### config.mk
export PLATFORM = ihp-sg13g2
export DESIGN_NAME = bus_dma_master
export DESIGN_NICKNAME = d
export VERILOG_FILES = /design/src/rtl/bus_dma_master.sv
export SDC_FILE = /design/constraint.sdc
export NUM_CORES = 1
export LEC_CHECK = 0
export ABC_CLOCK_PERIOD_IN_PS = 8900
export BUFFER_PORTS_ARGS = -buffer_cell sg13g2_buf_2
export CORE_UTILIZATION = 45
export CTS_BUF_LIST = sg13g2_buf_8
export DETAILED_ROUTE_END_ITERATION = 8
export HOLD_SLACK_MARGIN = 0.12
export PLACE_DENSITY_LB_ADDON = 0.25
export SLEW_MARGIN = 5
export SYNTH_ARGS = -nofsm -noshare
export SYNTH_HDL_FRONTEND = slang
export SYNTH_SLANG_ARGS = --single-unit
### constraint.sdc
create_clock -name clk -period 8.9 [get_ports clk]
set_input_delay 0.445 -clock clk [delete_from_list [all_inputs] [get_ports clk]]
set_output_delay 0.445 -clock clk [all_outputs]
set_load 0.1 [all_outputs]
### src/rtl/bus_dma_master.sv
// Word-copy DMA engine. The CPU programs SRC/DST/LEN/CTRL through a small slave window. The
// engine then copies LEN words over the shared master bus, one read/write pair per word, and
// flags completion through a sticky DONE bit and a level interrupt.
module bus_dma_master #(
  parameter int unsigned LEN_W  = 16,
  parameter int unsigned ADDR_W = 30,
  parameter int unsigned DATA_W = 32
) (
  input  logic              clk,
  input  logic              reset,
  // Slave register window
  input  logic              sCS_,
  input  logic              sAs_,
  input  logic              sRW,
  input  logic [1:0]        sAddr,
  input  logic [DATA_W-1:0] sWrData,
  output logic [DATA_W-1:0] sRdData,
  output logic              sRdy_,
  // Master port
  output logic              mReq_,
  input  logic              mGrnt_,
  output logic [ADDR_W-1:0] mAddr,
  output logic              mAs_,
  output logic              mRW,
  output logic [DATA_W-1:0] mWrData,
  input  logic [DATA_W-1:0] mRdData,
  input  logic              mRdy_,
  // Completion interrupt
  output logic              irq
);

  localparam logic [2:0] StIdle = 3'd0;
  localparam logic [2:0] StReq  = 3'd1;
  localparam logic [2:0] StAcc  = 3'd2;
  localparam logic [2:0] StWait = 3'd3;
  localparam logic [2:0] StGap  = 3'd4;

  logic [ADDR_W-1:0] src_q;
  logic [ADDR_W-1:0] dst_q;
  logic [LEN_W-1:0]  len_q;
  logic              done_q;
  logic              ie_q;
  logic [2:0]        state_q;
  logic              ph_q;      // 0 = read phase, 1 = write phase
  logic [DATA_W-1:0] wdata_q;
  logic              irq_q;

  logic              acc_q;
  logic              acc_rd_q;
  logic [1:0]        acc_addr_q;
  logic              srdy_q;
  logic [DATA_W-1:0] srdata_q;
  logic [DATA_W-1:0] rd_mux;

  logic              acc;
  logic              wr_en;
  logic              busy;
  logic              unused_wdata;

  assign acc   = ~sCS_ & ~sAs_;
  assign wr_en = acc & ~sRW;
  assign busy  = (state_q != StIdle);

  // Upper write-data bits have no register behind them.
  assign unused_wdata = ^sWrData[DATA_W-1:ADDR_W];

  // Register read mux, indexed by the access captured on the previous edge.
  always_comb begin
    rd_mux = '0;
    case (acc_addr_q)
      2'd0:    rd_mux = DATA_W'(src_q);
      2'd1:    rd_mux = DATA_W'(dst_q);
      2'd2:    rd_mux = DATA_W'(len_q);
      default: rd_mux = {{(DATA_W-3){1'b0}}, ie_q, done_q, busy};
    endcase
  end

  // Slave response pipeline: capture access at one edge, answer with sRdy_ at the next.
  always_ff @(posedge clk or posedge reset) begin
    if (reset) begin
      acc_q      <= 1'b0;
      acc_rd_q   <= 1'b0;
      acc_addr_q <= 2'd0;
      srdy_q     <= 1'b1;
      srdata_q   <= '0;
    end else begin
      acc_q      <= acc;
      acc_rd_q   <= acc & sRW;
      acc_addr_q <= sAddr;
      srdy_q     <= ~acc_q;
      srdata_q   <= acc_rd_q ? rd_mux : '0;
    end
  end

  // Register writes and the copy FSM share state (SRC/DST/LEN/DONE), so they live together.
  // Statement order matters: a completion setting DONE overrides a same-cycle DONE clear.
  always_ff @(posedge clk or posedge reset) begin
    if (reset) begin
      src_q   <= '0;
      dst_q   <= '0;
      len_q   <= '0;
      done_q  <= 1'b0;
      ie_q    <= 1'b0;
      state_q <= StIdle;
      ph_q    <= 1'b0;
      wdata_q <= '0;
    end else begin
      if (wr_en && !busy) begin
        case (sAddr)
          2'd0:    src_q <= sWrData[ADDR_W-1:0];
          2'd1:    dst_q <= sWrData[ADDR_W-1:0];
          2'd2:    len_q <= sWrData[LEN_W-1:0];
          default: ;
        endcase
      end
      if (wr_en && (sAddr == 2'd3)) begin
        ie_q <= sWrData[2];
        if (sWrData[1]) done_q <= 1'b0;
        if (sWrData[0] && !busy) begin
          if (len_q == '0) begin
            done_q <= 1'b1;
          end else begin
            state_q <= StReq;
            ph_q    <= 1'b0;
          end
        end
      end

      case (state_q)
        StIdle: ;
        StReq:  if (!mGrnt_) state_q <= StAcc;
        StAcc:  state_q <= StWait;
        StWait: begin
          if (!mRdy_) begin
            state_q <= StGap;
            if (!ph_q) wdata_q <= mRdData;
          end
        end
        StGap: begin
          if (!ph_q) begin
            ph_q    <= 1'b1;
            state_q <= StReq;
          end else begin
            src_q <= src_q + ADDR_W'(1);
            dst_q <= dst_q + ADDR_W'(1);
            len_q <= len_q - LEN_W'(1);
            ph_q  <= 1'b0;
            if (len_q == LEN_W'(1)) begin
              state_q <= StIdle;
              done_q  <= 1'b1;
            end else begin
              state_q <= StReq;
            end
          end
        end
        default: state_q <= StIdle;
      endcase
    end
  end

  // Interrupt follows DONE & IE one cycle later.
  always_ff @(posedge clk or posedge reset) begin
    if (reset) irq_q <= 1'b0;
    else       irq_q <= done_q & ie_q;
  end

  // Master outputs decode straight from state so reset releases the bus immediately.
  assign mReq_   = ~((state_q == StReq) || (state_q == StAcc) || (state_q == StWait));
  assign mAs_    = ~(state_q == StAcc);
  assign mRW     = ~ph_q;
  assign mAddr   = ph_q ? dst_q : src_q;
  assign mWrData = wdata_q;

  assign sRdy_   = srdy_q;
  assign sRdData = srdata_q;
  assign irq     = irq_q;

endmodule
### ihp-sg13g2_excerpts/config.mk
# Excerpt of ihp-sg13g2/config.mk
# The design's config.mk overrides what is set with ?=.
export DONT_USE_CELLS += \
sg13g2_lgcp_1 \
sg13g2_sighold \
sg13g2_slgcp_1 \
sg13g2_dfrbp_2
export IO_PLACER_V ?= Metal2
export IO_PLACER_H ?= Metal3
export CORE_MARGIN ?= 17.5
export PLACE_DENSITY ?= 0.65
export MIN_ROUTING_LAYER    ?= Metal2
export MAX_ROUTING_LAYER    ?= Metal5
### ihp-sg13g2_excerpts/tech.lef
# Excerpt of ihp-sg13g2/lef/sg13g2_tech.lef
LAYER Metal1
  TYPE ROUTING ;
  DIRECTION HORIZONTAL ;
  PITCH 0.42 ;
  WIDTH 0.16 ;
END Metal1
LAYER Metal2
  TYPE ROUTING ;
  DIRECTION VERTICAL ;
  PITCH 0.48 ;
  WIDTH 0.20 ;
END Metal2
LAYER Metal3
  TYPE ROUTING ;
  DIRECTION HORIZONTAL ;
  PITCH 0.42 ;
  WIDTH 0.20 ;
END Metal3
LAYER Metal4
  TYPE ROUTING ;
  DIRECTION VERTICAL ;
  PITCH 0.48 ;
  WIDTH 0.20 ;
END Metal4
LAYER Metal5
  TYPE ROUTING ;
  DIRECTION HORIZONTAL ;
  PITCH 0.42 ;
  WIDTH 0.20 ;
END Metal5
# Excerpt of ihp-sg13g2/lef/sg13g2_stdcell.lef
SITE CoreSite
  CLASS CORE ;
  SIZE 0.48 BY 3.78 ;
END CoreSite
### ihp-sg13g2_excerpts/setRC.tcl
# Excerpt of ihp-sg13g2/setRC.tcl
# kohm/um and pF/um, for estimates until the routed wires are extracted.
set_layer_rc -layer Metal2 -resistance 2.53519E-03 -capacitance 1.69121E-04
set_layer_rc -layer Metal3 -resistance 1.54329E-03 -capacitance 1.82832E-04
set_layer_rc -layer Metal4 -resistance 6.31424E-04 -capacitance 1.66454E-04
set_layer_rc -layer Metal5 -resistance 6.84051E-04 -capacitance 8.57431E-05
set_wire_rc -signal -resistance 2.07259E-03 -capacitance 1.73072E-04
set_wire_rc -clock -resistance 2.48603E-03 -capacitance 1.44812E-04
### ihp-sg13g2_excerpts/cells.lib
/* Parts of the Liberty data used for synthesis and timing (excerpt, values as in the source).
   Cells: for some kinds of gate, the type with the most instances after synthesis (run 1). Some
   cells of the worst setup path after layout (run 1) are included. Delay tables are given for some
   arcs of that path, cut to the rows and columns near its slews and loads. Where several tables fit
   an arc's edges, the slowest sets its delay; tables that set no delay on this path are left out.
   Further tables are examples, with their first few index points only. Everything else is left out.
   */
/* ihp-sg13g2/lib/sg13g2_stdcell_typ_1p20V_25C.lib */
library (sg13g2_stdcell_typ_1p20V_25C) {
  delay_model : table_lookup;
  capacitive_load_unit (1,pf);
  leakage_power_unit : "1pW";
  time_unit : "1ns";
  voltage_unit : "1V";
  nom_temperature : 25;
  nom_voltage : 1.2;
  operating_conditions (sg13g2_stdcell_typ_1p20V_25C) {
    process : 1;
    temperature : 25;
    voltage : 1.2;
  }
  lu_table_template (TIMING_DELAY_7x7ds1) {
    variable_1 : input_net_transition;
    variable_2 : total_output_net_capacitance;
  }
  power_lut_template (passive_POWER_7x1ds1) {
    variable_1 : input_transition_time;
  }
  cell (sg13g2_buf_1) {
    area : 7.2576;
    cell_leakage_power : 110.317;
    pin (X) {
      direction : "output";
      function : "A";
      timing () {
        related_pin : "A";
        timing_sense : positive_unate;
        timing_type : combinational;
        cell_rise (TIMING_DELAY_7x7ds1) {
          index_1 ("0.0186, 0.0966, 0.174, 0.3294");
          index_2 ("0.0234, 0.039, 0.0648, 0.108");
          values ( \
            "0.115315, 0.158891, 0.230819, 0.350969", \
            "0.149228, 0.192875, 0.26469, 0.385024", \
            "0.170779, 0.214343, 0.286279, 0.406452", \
            "0.202704, 0.246186, 0.317797, 0.437829" \
          );
        }
      }
    }
    pin (A) {
      direction : "input";
      capacitance : 0.00226339;
    }
  }
  cell (sg13g2_buf_2) {
    area : 9.072;
    pin (X) {
      direction : "output";
      function : "A";
      timing () {
        related_pin : "A";
        timing_sense : positive_unate;
        timing_type : combinational;
        cell_fall (TIMING_DELAY_7x7ds1) {
          index_1 ("0.0186, 0.0966");
          index_2 ("0.078, 0.1296");
          values ( \
            "0.157706, 0.215185", \
            "0.195372, 0.252816" \
          );
        }
      }
    }
    pin (A) {
      direction : "input";
      capacitance : 0.00261926;
    }
  }
  cell (sg13g2_dfrbpq_1) {
    area : 48.9888;
    cell_leakage_power : 510.516;
    pin (Q) {
      direction : "output";
      function : "IQ";
      timing () {
        related_pin : "CLK";
        timing_sense : non_unate;
        timing_type : rising_edge;
        cell_rise (TIMING_DELAY_7x7ds1) {
          index_1 ("0.0186, 0.0966");
          index_2 ("0.001, 0.0234");
          values ( \
            "0.156312, 0.221556", \
            "0.193883, 0.259702" \
          );
        }
      }
    }
    pin (CLK) {
      direction : "input";
      capacitance : 0.00276968;
      internal_power () {
        rise_power (passive_POWER_7x1ds1) {
          index_1 ("0.0186, 0.0966, 0.174");
          values ( \
            "0.0110468, 0.0106605, 0.0106869" \
          );
        }
      }
    }
    pin (D) {
      direction : "input";
      capacitance : 0.00141962;
    }
    pin (RESET_B) {
      direction : "input";
      capacitance : 0.00508666;
    }
    ff (IQ,IQN) {
      clear : "RESET_B'";
      clocked_on : "CLK";
      next_state : "D";
    }
  }
  cell (sg13g2_mux2_1) {
    area : 18.144;
    cell_leakage_power : 246.339;
    pin (X) {
      direction : "output";
      function : "(!S*A0)+(S*A1)";
      timing () {
        related_pin : "S";
        timing_sense : negative_unate;
        timing_type : combinational;
        when : "(A0 * !A1)";
        cell_fall (TIMING_DELAY_7x7ds1) {
          index_1 ("0.0966, 0.174, 0.3294");
          index_2 ("0.001, 0.0234, 0.039");
          values ( \
            "0.171992, 0.237997, 0.274246", \
            "0.193266, 0.259153, 0.295551", \
            "0.223782, 0.289763, 0.326061" \
          );
        }
      }
    }
    pin (A0) {
      direction : "input";
      capacitance : 0.00278055;
    }
    pin (A1) {
      direction : "input";
      capacitance : 0.00288461;
    }
    pin (S) {
      direction : "input";
      capacitance : 0.00505031;
    }
  }
  cell (sg13g2_nand2_1) {
    area : 7.2576;
    cell_leakage_power : 81.2456;
    pin (Y) {
      direction : "output";
      function : "!(A*B)";
    }
    pin (A) {
      direction : "input";
      capacitance : 0.00288593;
    }
    pin (B) {
      direction : "input";
      capacitance : 0.00297812;
    }
  }
  cell (sg13g2_nor2_1) {
    area : 7.2576;
    cell_leakage_power : 82.9235;
    pin (Y) {
      direction : "output";
      function : "!(A+B)";
    }
    pin (A) {
      direction : "input";
      capacitance : 0.00304068;
    }
    pin (B) {
      direction : "input";
      capacitance : 0.00291906;
    }
  }
}
Yosys cells after proc, flatten, opt, wreduce, memory -nomap -nowiden
Cells that the tools add are included.

Register bits after elaboration: 152. Bits of input ports: 73. Output and inout port bits: 99. Word-level logic and storage cells: 90.

Add/sub/neg operators: 3. Eq/ne operators: 11. Multiplexer cells: 35. Bitwise gates (word level): 12. Reduce and logical (&&, ||, !) cells: 15.

Operators by type and width (number): 30-bit two-way mux (9); 30-bit case mux with 3 select lines (1); 16-bit two-way mux (4); 30-bit by 1-bit adder with 30-bit output (second input constant) (2); 32-bit two-way mux (1); 16-bit by 1-bit == test with 1-bit output (second input constant) (1); 16-bit logical NOT (1); 16-bit by 1-bit subtractor with 16-bit output (second input constant) (1); 3-bit two-way mux (5); 3-bit case mux with 5 select lines (1); 1-bit two-way mux (14); 1-bit inverter (8); 2-bit == test (second input constant) (3); 3-bit by 2-bit == test with 1-bit output (second input constant) (2); 3-bit AND reduction (2); 1-bit bitwise AND (4); 2-bit by 1-bit == test with 1-bit output (second input constant) (2); 2-bit logical NOT (2); 2-bit nonzero test (2); 3-bit by 1-bit == test with 1-bit output (second input constant) (1); 3-bit == test (second input constant) (1); 1-bit logical AND (3); 3-bit logical NOT (1); 3-bit nonzero test (1); 3 further kinds (4).

Longest topological paths before layout
Gate-level depths: netlist (run 1).

Word-level depth: 8. Depth in mapped cells: 10. Depth with buffers taken out: 5.

Worst setup path before layout (run 1)
No wires, ideal clock.

Kind: register -> output. From: register ph_q. To: output port mAddr[12]. Arrival: 1.153 ns. Data required time: 8.455 ns. Slack: 7.302 ns. Stages on the path, launching flop included: 4. Cell sequence: dfrbpq_1 buf_2 buf_1 o21ai_1.

Word-level cells in the longest chain between the ends: 1.

RTL lines: start, declared (RTL line 44) `logic ph_q;`; start signal, assigned (RTL line 105) `ph_q <= 1'b0;`; start signal, assigned (RTL line 124) `ph_q <= 1'b0;`; start signal, assigned (RTL line 141) `ph_q <= 1'b1;`; 30-bit two-way mux (RTL line 171) `assign mAddr = ph_q ? dst_q : src_q;`; end, declared (RTL line 22) `output logic [ADDR_W-1:0] mAddr,`.

Every way passes these cells.

Worst setup path after layout (run 1)
From: register ph_q. To: output port mAddr[18].

Same word-level chain as after synthesis.

Cells and area after synthesis (run 1), for the excerpt's cell types
Instances and area: dfrbpq_1 (number 150, area 7348.3 µm²); nand2_1 (number 79, area 573.4 µm²); mux2_1 (number 63, area 1143.1 µm²); nor2_1 (number 62, area 450.0 µm²); buf_1 (number 59, area 428.2 µm²); buf_2 (number 15, area 136.1 µm²); types not in the excerpt (30) (number 458, area 4850.8 µm²); total (number 886, area 14929.8 µm²).

Cell delays on the worst setup path of the routed design (run 1)
Loads are pin plus wire capacitance. Wire resistance can move a delay away from a plain table lookup.

Kind: register -> output. Clock arrival at the launching flip-flop: 0.3038 ns.

Arc by arc: dfrbpq_1 (arc CLK->Q, edge in and out rise->rise, input wire delay 0.0000 ns, slew at the input 0.0265 ns, fanout 2, load 0.0102 pF, arc delay 0.1867 ns, output arrival 0.4905 ns); buf_1 (arc A->X, edge in and out rise->rise, input wire delay 0.0001 ns, slew at the input 0.0506 ns, fanout 8, load 0.0407 pF, arc delay 0.1774 ns, output arrival 0.6680 ns); buf_1 (arc A->X, edge in and out rise->rise, input wire delay 0.0002 ns, slew at the input 0.1709 ns, fanout 5, load 0.0280 pF, arc delay 0.1827 ns, output arrival 0.8509 ns); buf_1 (arc A->X, edge in and out rise->rise, input wire delay 0.0002 ns, slew at the input 0.1208 ns, fanout 5, load 0.0358 pF, arc delay 0.1901 ns, output arrival 1.0412 ns); buf_1 (arc A->X, edge in and out rise->rise, input wire delay 0.0007 ns, slew at the input 0.1514 ns, fanout 8, load 0.0546 pF, arc delay 0.2509 ns, output arrival 1.2928 ns); buf_1 (arc A->X, edge in and out rise->rise, input wire delay 0.0012 ns, slew at the input 0.2268 ns, fanout 7, load 0.0428 pF, arc delay 0.2351 ns, output arrival 1.5290 ns); mux2_1 (arc S->X, edge in and out rise->fall, input wire delay 0.0011 ns, slew at the input 0.1798 ns, fanout 1, load 0.0056 pF, arc delay 0.2078 ns, output arrival 1.7379 ns); buf_2 (arc A->X, edge in and out fall->fall, input wire delay 0.0001 ns, slew at the input 0.0432 ns, fanout 1, load 0.1071 pF, arc delay 0.2000 ns, output arrival 1.9380 ns).

Arrival: 1.9406 ns. Data required time: 8.4550 ns. Slack: 6.5144 ns.

==> summary.md, run 1 <==
* complete, but fails checks — status
* fanout limit — violations in the final reports
* 1.976 mW — Internal Power
* 1109 — Finished Layout Cells
* 21.13% — post-synthesis simple-gate area fraction
* 0.007348 sq mm — FF/Latch Area
* 6.583 — mean number of vias per cell
* register — CP Launch Type
* 419.2 MHz — Highest Clock Rate
* 426 — number of design-rule violations left by the first detailed-router iteration
* sg13g2_dfrbpq_1 (49%), sg13g2_mux2_1 (7.7%), sg13g2_a221oi_1 (4.1%) — leading post-synthesis cells by cell area
* 886 — post-synthesis cell count
* 2.386 ns — Final Critical Period
* 20.47% — share of post-route cells with drive strength above 1
* 5 — htree depth
* 49 — total CTS buffers
* 5.904 mV — IR Drop Worst-Case VDD
* 0 ns — final-layout setup total negative slack
* 7665 — via count of the first global-routing pass
* 8 — highest fanout seen on the critical path
* 0.5670 — placer congestion estimate
* 0 — antenna violations before repair
* 0.03 ns — CTS clock-pin slew for the worst setup and hold paths
* sg13g2_buf_2 (167), sg13g2_dfrbpq_1 (150), sg13g2_buf_1 (87) — most frequent cells in the layout
* 6.514 ns — worst setup slack after layout
* 0.9569 ns — Tightest Pin Transition
* 1 — count of yosys warnings during synthesis
* 0 — count of cells resized by post-cts repair
* 27.49 mm — HPWL after detailed placement
* 0 — number of antenna cells inserted
* 4 — number of search-and-repair iterations in the first detailed-routing pass
* 47 — Placement Rows
* 1174 — Nets
* 49.22% — Synth top area share
* 39.46% — net switching share of the total power
* output port — type of destination of the critical path
* sg13g2_dfrbpq_1 — cell type with the highest aggregate area in the netlist
* 1050 — number of cells in the design after placement
* 172 — number of primary I/O pins
* 1021 nW — cell leakage power
* 6.537 ns — worst-case setup slack after placement
* 150 — number of sinks handled by clock tree synthesis
* 0.008007 ns — Layout Skew
* 150 — FF+latch count, synth
* 16.85 sq um — mean area per synthesized cell
* 1.94 ns — WP data arrival
* 0 — post-CTS setup buffer count
* 0 — maxcap violations
* 8.689% — portion of netlist area occupied by mux cells
* 167 — I/O Buffers
* ph_q — worst setup path startpoint
* 0 — fin. max-slew vios
* 35.26 mm — final WL
* 19.1% — clock share of power
* no — setup repair after global routing missed its margin
* 43.1% — register share of total power
* 0 — number of well taps
* sg13g2_buf_8 — root buffer selected by CTS
* 0.006383 sq mm — multi-input logic area
* 1 — number of max-fanout violations in the final report
* 0.31 ns — clock latency of the later-clocked register in the worst-skew pair
* 1.288 mW — net load switching power
* 53.52 mm — first-pass GRT wire length
* 9.800% — GRT Util Overall
* 0 — CTS Hold Bufs
* 0.1944% — post-synthesis share of cell area spent on xor and xnor gates
* 217.2 microns — die height
* sg13g2_buf_2 — most common library cell in the layout ignoring fill and taps
* reg2reg — Tightest Hold Check Type
* 0 — overflow left after global routing
* 0 — # DRC
* done — CTS tree
* 36 — number of distinct library cells after synthesis
* reg2out — Setup Crit Path Kind
* 17 — largest net degree at the start of global routing
* 7301 — vias after detailed routing
* 0.03223 sq mm — placeable core region
* 1849 — number of fill cells
* 16.37% — area growth from synthesis to layout
* 53.90% — post-route core utilization
* 8.46 ns — CP required
* sg13g2_dfrbpq_1 — most instantiated flip-flop cell in the synthesis netlist
* 0 — antenna viol nets, final
* 31.80 microns — average wire per standard cell
* 217.2 microns — chip width
* 3 — deepest clock path buffer count
* simple AND/OR/NAND/NOR gates — dominant combinational cell family by area after synthesis
* 0 — count of endpoints failing hold in the final timing report
* 0.04715 sq mm — Die Area
* 187.9 mW/mm^2 — power density over cell area
* 26.80% — Period Utilization, post-route
* 61.84% — Max-Slew Margin vs Limit
* 37.8% — Comb pwr share
* state_q[0] — worst r2r src
* 12.73% — compound-cell area share of the yosys netlist
* 49.22% — sequential-to-total area share from yosys stat
* 46.32% — effective utilization at floorplan
* 0 — setup violators final
* acc_q — Worst Hold Launch
* 0.01493 sq mm — mapped cell area
-- sequential cells by signal, indices dropped and copies added, names as in the netlist --
signal and flops:
dst_q 30, sRdy_ 1, acc_rd_q 1, acc_addr_q 2, sRdData 30, irq 1, src_q 30, state_q 3
mWrData 32, done_q 1, len_q 16, ph_q 1, acc_q 1, ie_q 1
-- critical path, cell delays in order (launching register included) --
cell	delay (ns)
sg13g2_dfrbpq_1	0.19
sg13g2_buf_1	0.18
sg13g2_buf_1	0.18
sg13g2_buf_1	0.19
sg13g2_buf_1	0.25
sg13g2_buf_1	0.24
sg13g2_mux2_1	0.21
sg13g2_buf_2	0.20
-- routing by layer --
metal / track usage [%] / up-vias / wire length, microns
Metal5: 0 / - / 0
Metal4: 0.06497 / 0 / 1034
Metal3: 17.07 / 183 / 17300
Metal2: 22.58 / 3439 / 16920
Metal1: - / 3679 / -
-- stage by stage --
stage	total power, mW	hold WS, ns	cell area (sq um)
3_3_place_gp	2.637	0.1857	16160
4_1_cts	3.270	0.1960	17370
5_1_grt	3.390	0.1991	17370
6_report	3.265	0.1933	17370
3_5_place_dp	2.647	0.1898	16160
2_1_floorplan	2.415	0.1836	14940
-- area by class of cell --
class	count	share of cell area (%)
clock buffer	49	6.652
clock inverter	10	0.3133
inverter	50	1.566
multi-input combinational	594	36.74
sequential	150	42.29
tie	2	0.08354
timing repair buffer	254	12.35
-- path summary, 6_finish.rpt --
path                                 end  slack (ns)  cells past startpoint
min reg2reg                        sRdy_        0.19                      0
max in group asynchronous  acc_addr_q[0]        7.23                      7
max                            mAddr[18]        6.51                      7
min in group asynchronous    mWrData[24]        0.44                      2
max reg2reg                  mWrData[19]        6.80                      6
min                                sRdy_        0.19                      0
-- cell usage after synthesis (16+ instances only) --
library cell,n
sg13g2_a21oi_1,55
sg13g2_a221oi_1,42
sg13g2_a22oi_1,23
sg13g2_and2_1,23
sg13g2_buf_1,59
sg13g2_dfrbpq_1,150
sg13g2_inv_1,50
sg13g2_mux2_1,63
sg13g2_nand2_1,79
sg13g2_nand2b_1,16
sg13g2_nand3_1,27
sg13g2_nor2_1,62
sg13g2_nor2b_1,20
sg13g2_nor3_1,46
sg13g2_o21ai_1,50
-- power groups by stage --
stage,sequential (mW),clock (mW),combinational (mW)
after global routing,1.43,0.657,1.30
final,1.41,0.622,1.23
after CTS,1.41,0.624,1.24
after floorplan,1.57,0,0.843
after detailed placement,1.41,0,1.23
after global placement,1.41,0,1.23
-- kinds of logic (layout without fill, tap and decap cells) --
kind of cell,Yosys count,in the layout
buffers and inverters,141,363
flip-flops,150,150
AO/OA/AOI/OAI,177,177
XOR/XNOR,2,2
other,1,2
multiplexers,68,68
AND/OR/NAND/NOR,347,347
(Power assumes the default switching activity.)
==> run 2: changes to the inputs <==
- ABC_AREA: unset -> 1
- ABC_CLOCK_PERIOD_IN_PS: 8900 -> 2500
- clock period: 8.9 -> 2.5 ns (I/O delays scaled with it)
==> run 2 against run 1 <==
Against the previous run:
- the flow still finishes with violations (fanout limit)
- clock skew grew 0.0019 ns
- routed wire length grew 3.2%
- cell count grew 17%
- sequential power grew to 3.5 times the previous value
- non-clock buffer count grew 99
- combinational power grew to 3.6 times the previous value
- clock power grew to 3.6 times the previous value
- core utilization grew 6.3 points
- global-route usage grew 0.58 points
- critical path depth grew 7
==> summary.md, run 2 <==
* sg13g2_dfrbpq_1 — cell type with the highest aggregate area in the netlist
* 26.53 mm — HPWL after detailed placement
* 0 — antenna viol nets, final
* done — CTS tree
* 1365 — Nets
* 60.22% — post-route core utilization
* 0.4984 — placer congestion estimate
* 37.8% — Comb pwr share
* reg2reg — Tightest Hold Check Type
* 459 — number of design-rule violations left by the first detailed-router iteration
* 172 — number of primary I/O pins
* 0 — fin. max-slew vios
* 619.9 mW/mm^2 — power density over cell area
* 0 — # DRC
* 0 — number of well taps
* 954 — post-synthesis cell count
* 43.0% — register share of total power
* 167 — I/O Buffers
* 46 — Placement Rows
* 150 — FF+latch count, synth
* 0 — number of antenna cells inserted
* 0 — antenna violations before repair
* 49 — total CTS buffers
* 95.54% — Period Utilization, post-route
* 39.81% — net switching share of the total power
* 5 — number of search-and-repair iterations in the first detailed-routing pass
* 1 — number of max-fanout violations in the final report
* 0.04571 sq mm — Die Area
* 1 — count of yosys warnings during synthesis
* sg13g2_nand2_1 (185), sg13g2_dfrbpq_1 (150), sg13g2_inv_1 (109) — most used standard cells in the synthesized netlist
* 2.388 ns — Final Critical Period
* 894.1 nW — cell leakage power
* 17 — largest net degree at the start of global routing
* fanout limit — violations in the final reports
* 0.03096 sq mm — placeable core region
* 32 — flip-flop count of the largest register after layout
* 0.03 ns — CTS clock-pin slew for the worst setup and hold paths
* 418.7 MHz — Highest Clock Rate
* sg13g2_dfrbpq_1 — most instantiated flip-flop cell in the synthesis netlist
* 7954 — vias after detailed routing
* complete, but fails checks — status
* 0.009903 ns — Layout Skew
* 46.47% — effective utilization at floorplan
* 0.31 ns — clock latency of the later-clocked register in the worst-skew pair
* 0.4307 ns — Tightest Pin Transition
* 0 — setup violators final
* 19.2% — clock share of power
* sg13g2_nand2_1 (184), sg13g2_buf_2 (172), sg13g2_dfrbpq_1 (147) — most frequent cells in the layout
* reg2reg — Setup Crit Path Kind
* 2.69 ns — CP required
* 10.38% — GRT Util Overall
* 0 — maxcap violations
* 2.57 ns — WP data arrival
* 27.99 microns — average wire per standard cell
* 5 — highest fanout seen on the critical path
* 36.39 mm — final WL
* 1155 — number of cells in the design after placement
* register — type of destination of the critical path
* 15.08 sq um — mean area per synthesized cell
* sg13g2_buf_8 — root buffer selected by CTS
* 13.96 mV — IR Drop Worst-Case VDD
* 150 — number of sinks handled by clock tree synthesis
* 51.08% — Synth top area share
* 213.8 microns — chip width
* 29.60% — area growth from synthesis to layout
* 18.77% — share of post-route cells with drive strength above 1
* 0.01439 sq mm — mapped cell area
* 82.82% — Max-Slew Margin vs Limit
* 1300 — Finished Layout Cells
* register — CP Launch Type
* 3 — deepest clock path buffer count
* 213.8 microns — die height
* 6.956 mW — Internal Power
* 5 — htree depth
* 51.08% — sequential-to-total area share from yosys stat
* 6.118 — mean number of vias per cell
* sg13g2_dfrbpq_1 (51%), sg13g2_nand2_1 (9.3%), sg13g2_o21ai_1 (4.7%) — leading post-synthesis cells by cell area
* 0 — overflow left after global routing
* 7974 — via count of the first global-routing pass
* 26 — number of distinct library cells after synthesis
* sg13g2_nand2_1 — most instantiated library cell after synthesis
* 54.77 mm — first-pass GRT wire length
* 4.602 mW — net load switching power
* sg13g2_nand2_1 — most common library cell in the layout ignoring fill and taps
* 0 — count of endpoints failing hold in the final timing report
[run 2: final cells by class]
| class | count | area, sq um |
|---|---|---|
| clock buffer | 49 | 1156 |
| clock inverter | 10 | 54.43 |
| fill | 1660 | 12320 |
| inverter | 113 | 624.2 |
| multi-input combinational | 623 | 5935 |
| sequential | 150 | 7354 |
| tie | 2 | 14.52 |
| timing repair buffer | 353 | 3509 |
[run 2: final timing paths]
check | from | endpoint | slack (ns) | depth (start not counted)
max | src_q[1] | src_q[25] | 0.11 | 14
min in group asynchronous | reset | sRdData[29] | 0.49 | 3
min | acc_q | sRdy_ | 0.19 | 0
max reg2reg | src_q[1] | src_q[25] | 0.11 | 14
min reg2reg | acc_q | sRdy_ | 0.19 | 0
max in group asynchronous | reset | sRdData[21] | 1.22 | 6
[run 2: kinds of logic after synthesis]
kind of cell / after synthesis / share of synthesized area, %
and+or+nand+nor: 382 / 22.01
AOI/OAI and AO/OA: 195 / 13.48
other: 1 / 0.05045
buffers and inverters: 180 / 7.857
DFF: 150 / 51.08
muxes: 35 / 4.414
xor gates and xnor gates: 11 / 1.110
[run 2: worst max-delay path: stages (launching register included)]
cell and delay (ns):
sg13g2_dfrbpq_1 0.21, sg13g2_nand3_1 0.14, sg13g2_nor3_2 0.11, sg13g2_nand4_1 0.20, sg13g2_nor3_2 0.14, sg13g2_nand4_1 0.18
sg13g2_nor3_2 0.15, sg13g2_nand4_1 0.20, sg13g2_nor3_2 0.16, sg13g2_nand4_1 0.20, sg13g2_nor3_2 0.22, sg13g2_buf_2 0.14
sg13g2_xor2_1 0.10, sg13g2_nand2_1 0.06, sg13g2_nand3_1 0.04
[run 2: through the flow]
step	hold slack, ns	setup slack, ns	TNS (ns)	total power, mW	instance area (sq um)
after global routing	0.2072	-0.007782	-0.007782	12.01	18650
after global placement	0.1874	0.2152	0	9.185	16140
final	0.1941	0.1115	0	11.56	18650
after CTS	0.2014	0.1311	0	11.52	18490
after floorplan	0.1572	0.2242	0	8.254	14400
after detailed placement	0.1902	0.1387	0	9.215	16140
[run 2: repair_timing]
action,in CTS,in global routing
endpoints found under the setup margin,0,9
setup buffers,0,16
hold buffers,70,0
gates resized for setup,0,8
hold endpoints to repair,120,0
[run 2: power groups by stage]
| stage | combinational, mW | clock (mW) | sequential [mW] |
|---|---|---|---|
| finish | 4.37 | 2.22 | 4.96 |
| global route | 4.63 | 2.33 | 5.04 |
| CTS | 4.36 | 2.23 | 4.93 |
| detailed placement | 4.26 | 0 | 4.96 |
| global placement | 4.24 | 0 | 4.94 |
| floorplan | 2.73 | 0 | 5.52 |
[run 2: metal layers]
metal,wire [microns],GRT usage (%)
Metal4,984,0.1063
Metal3,16810,16.90
Metal2,18570,25.34
Metal5,25,0
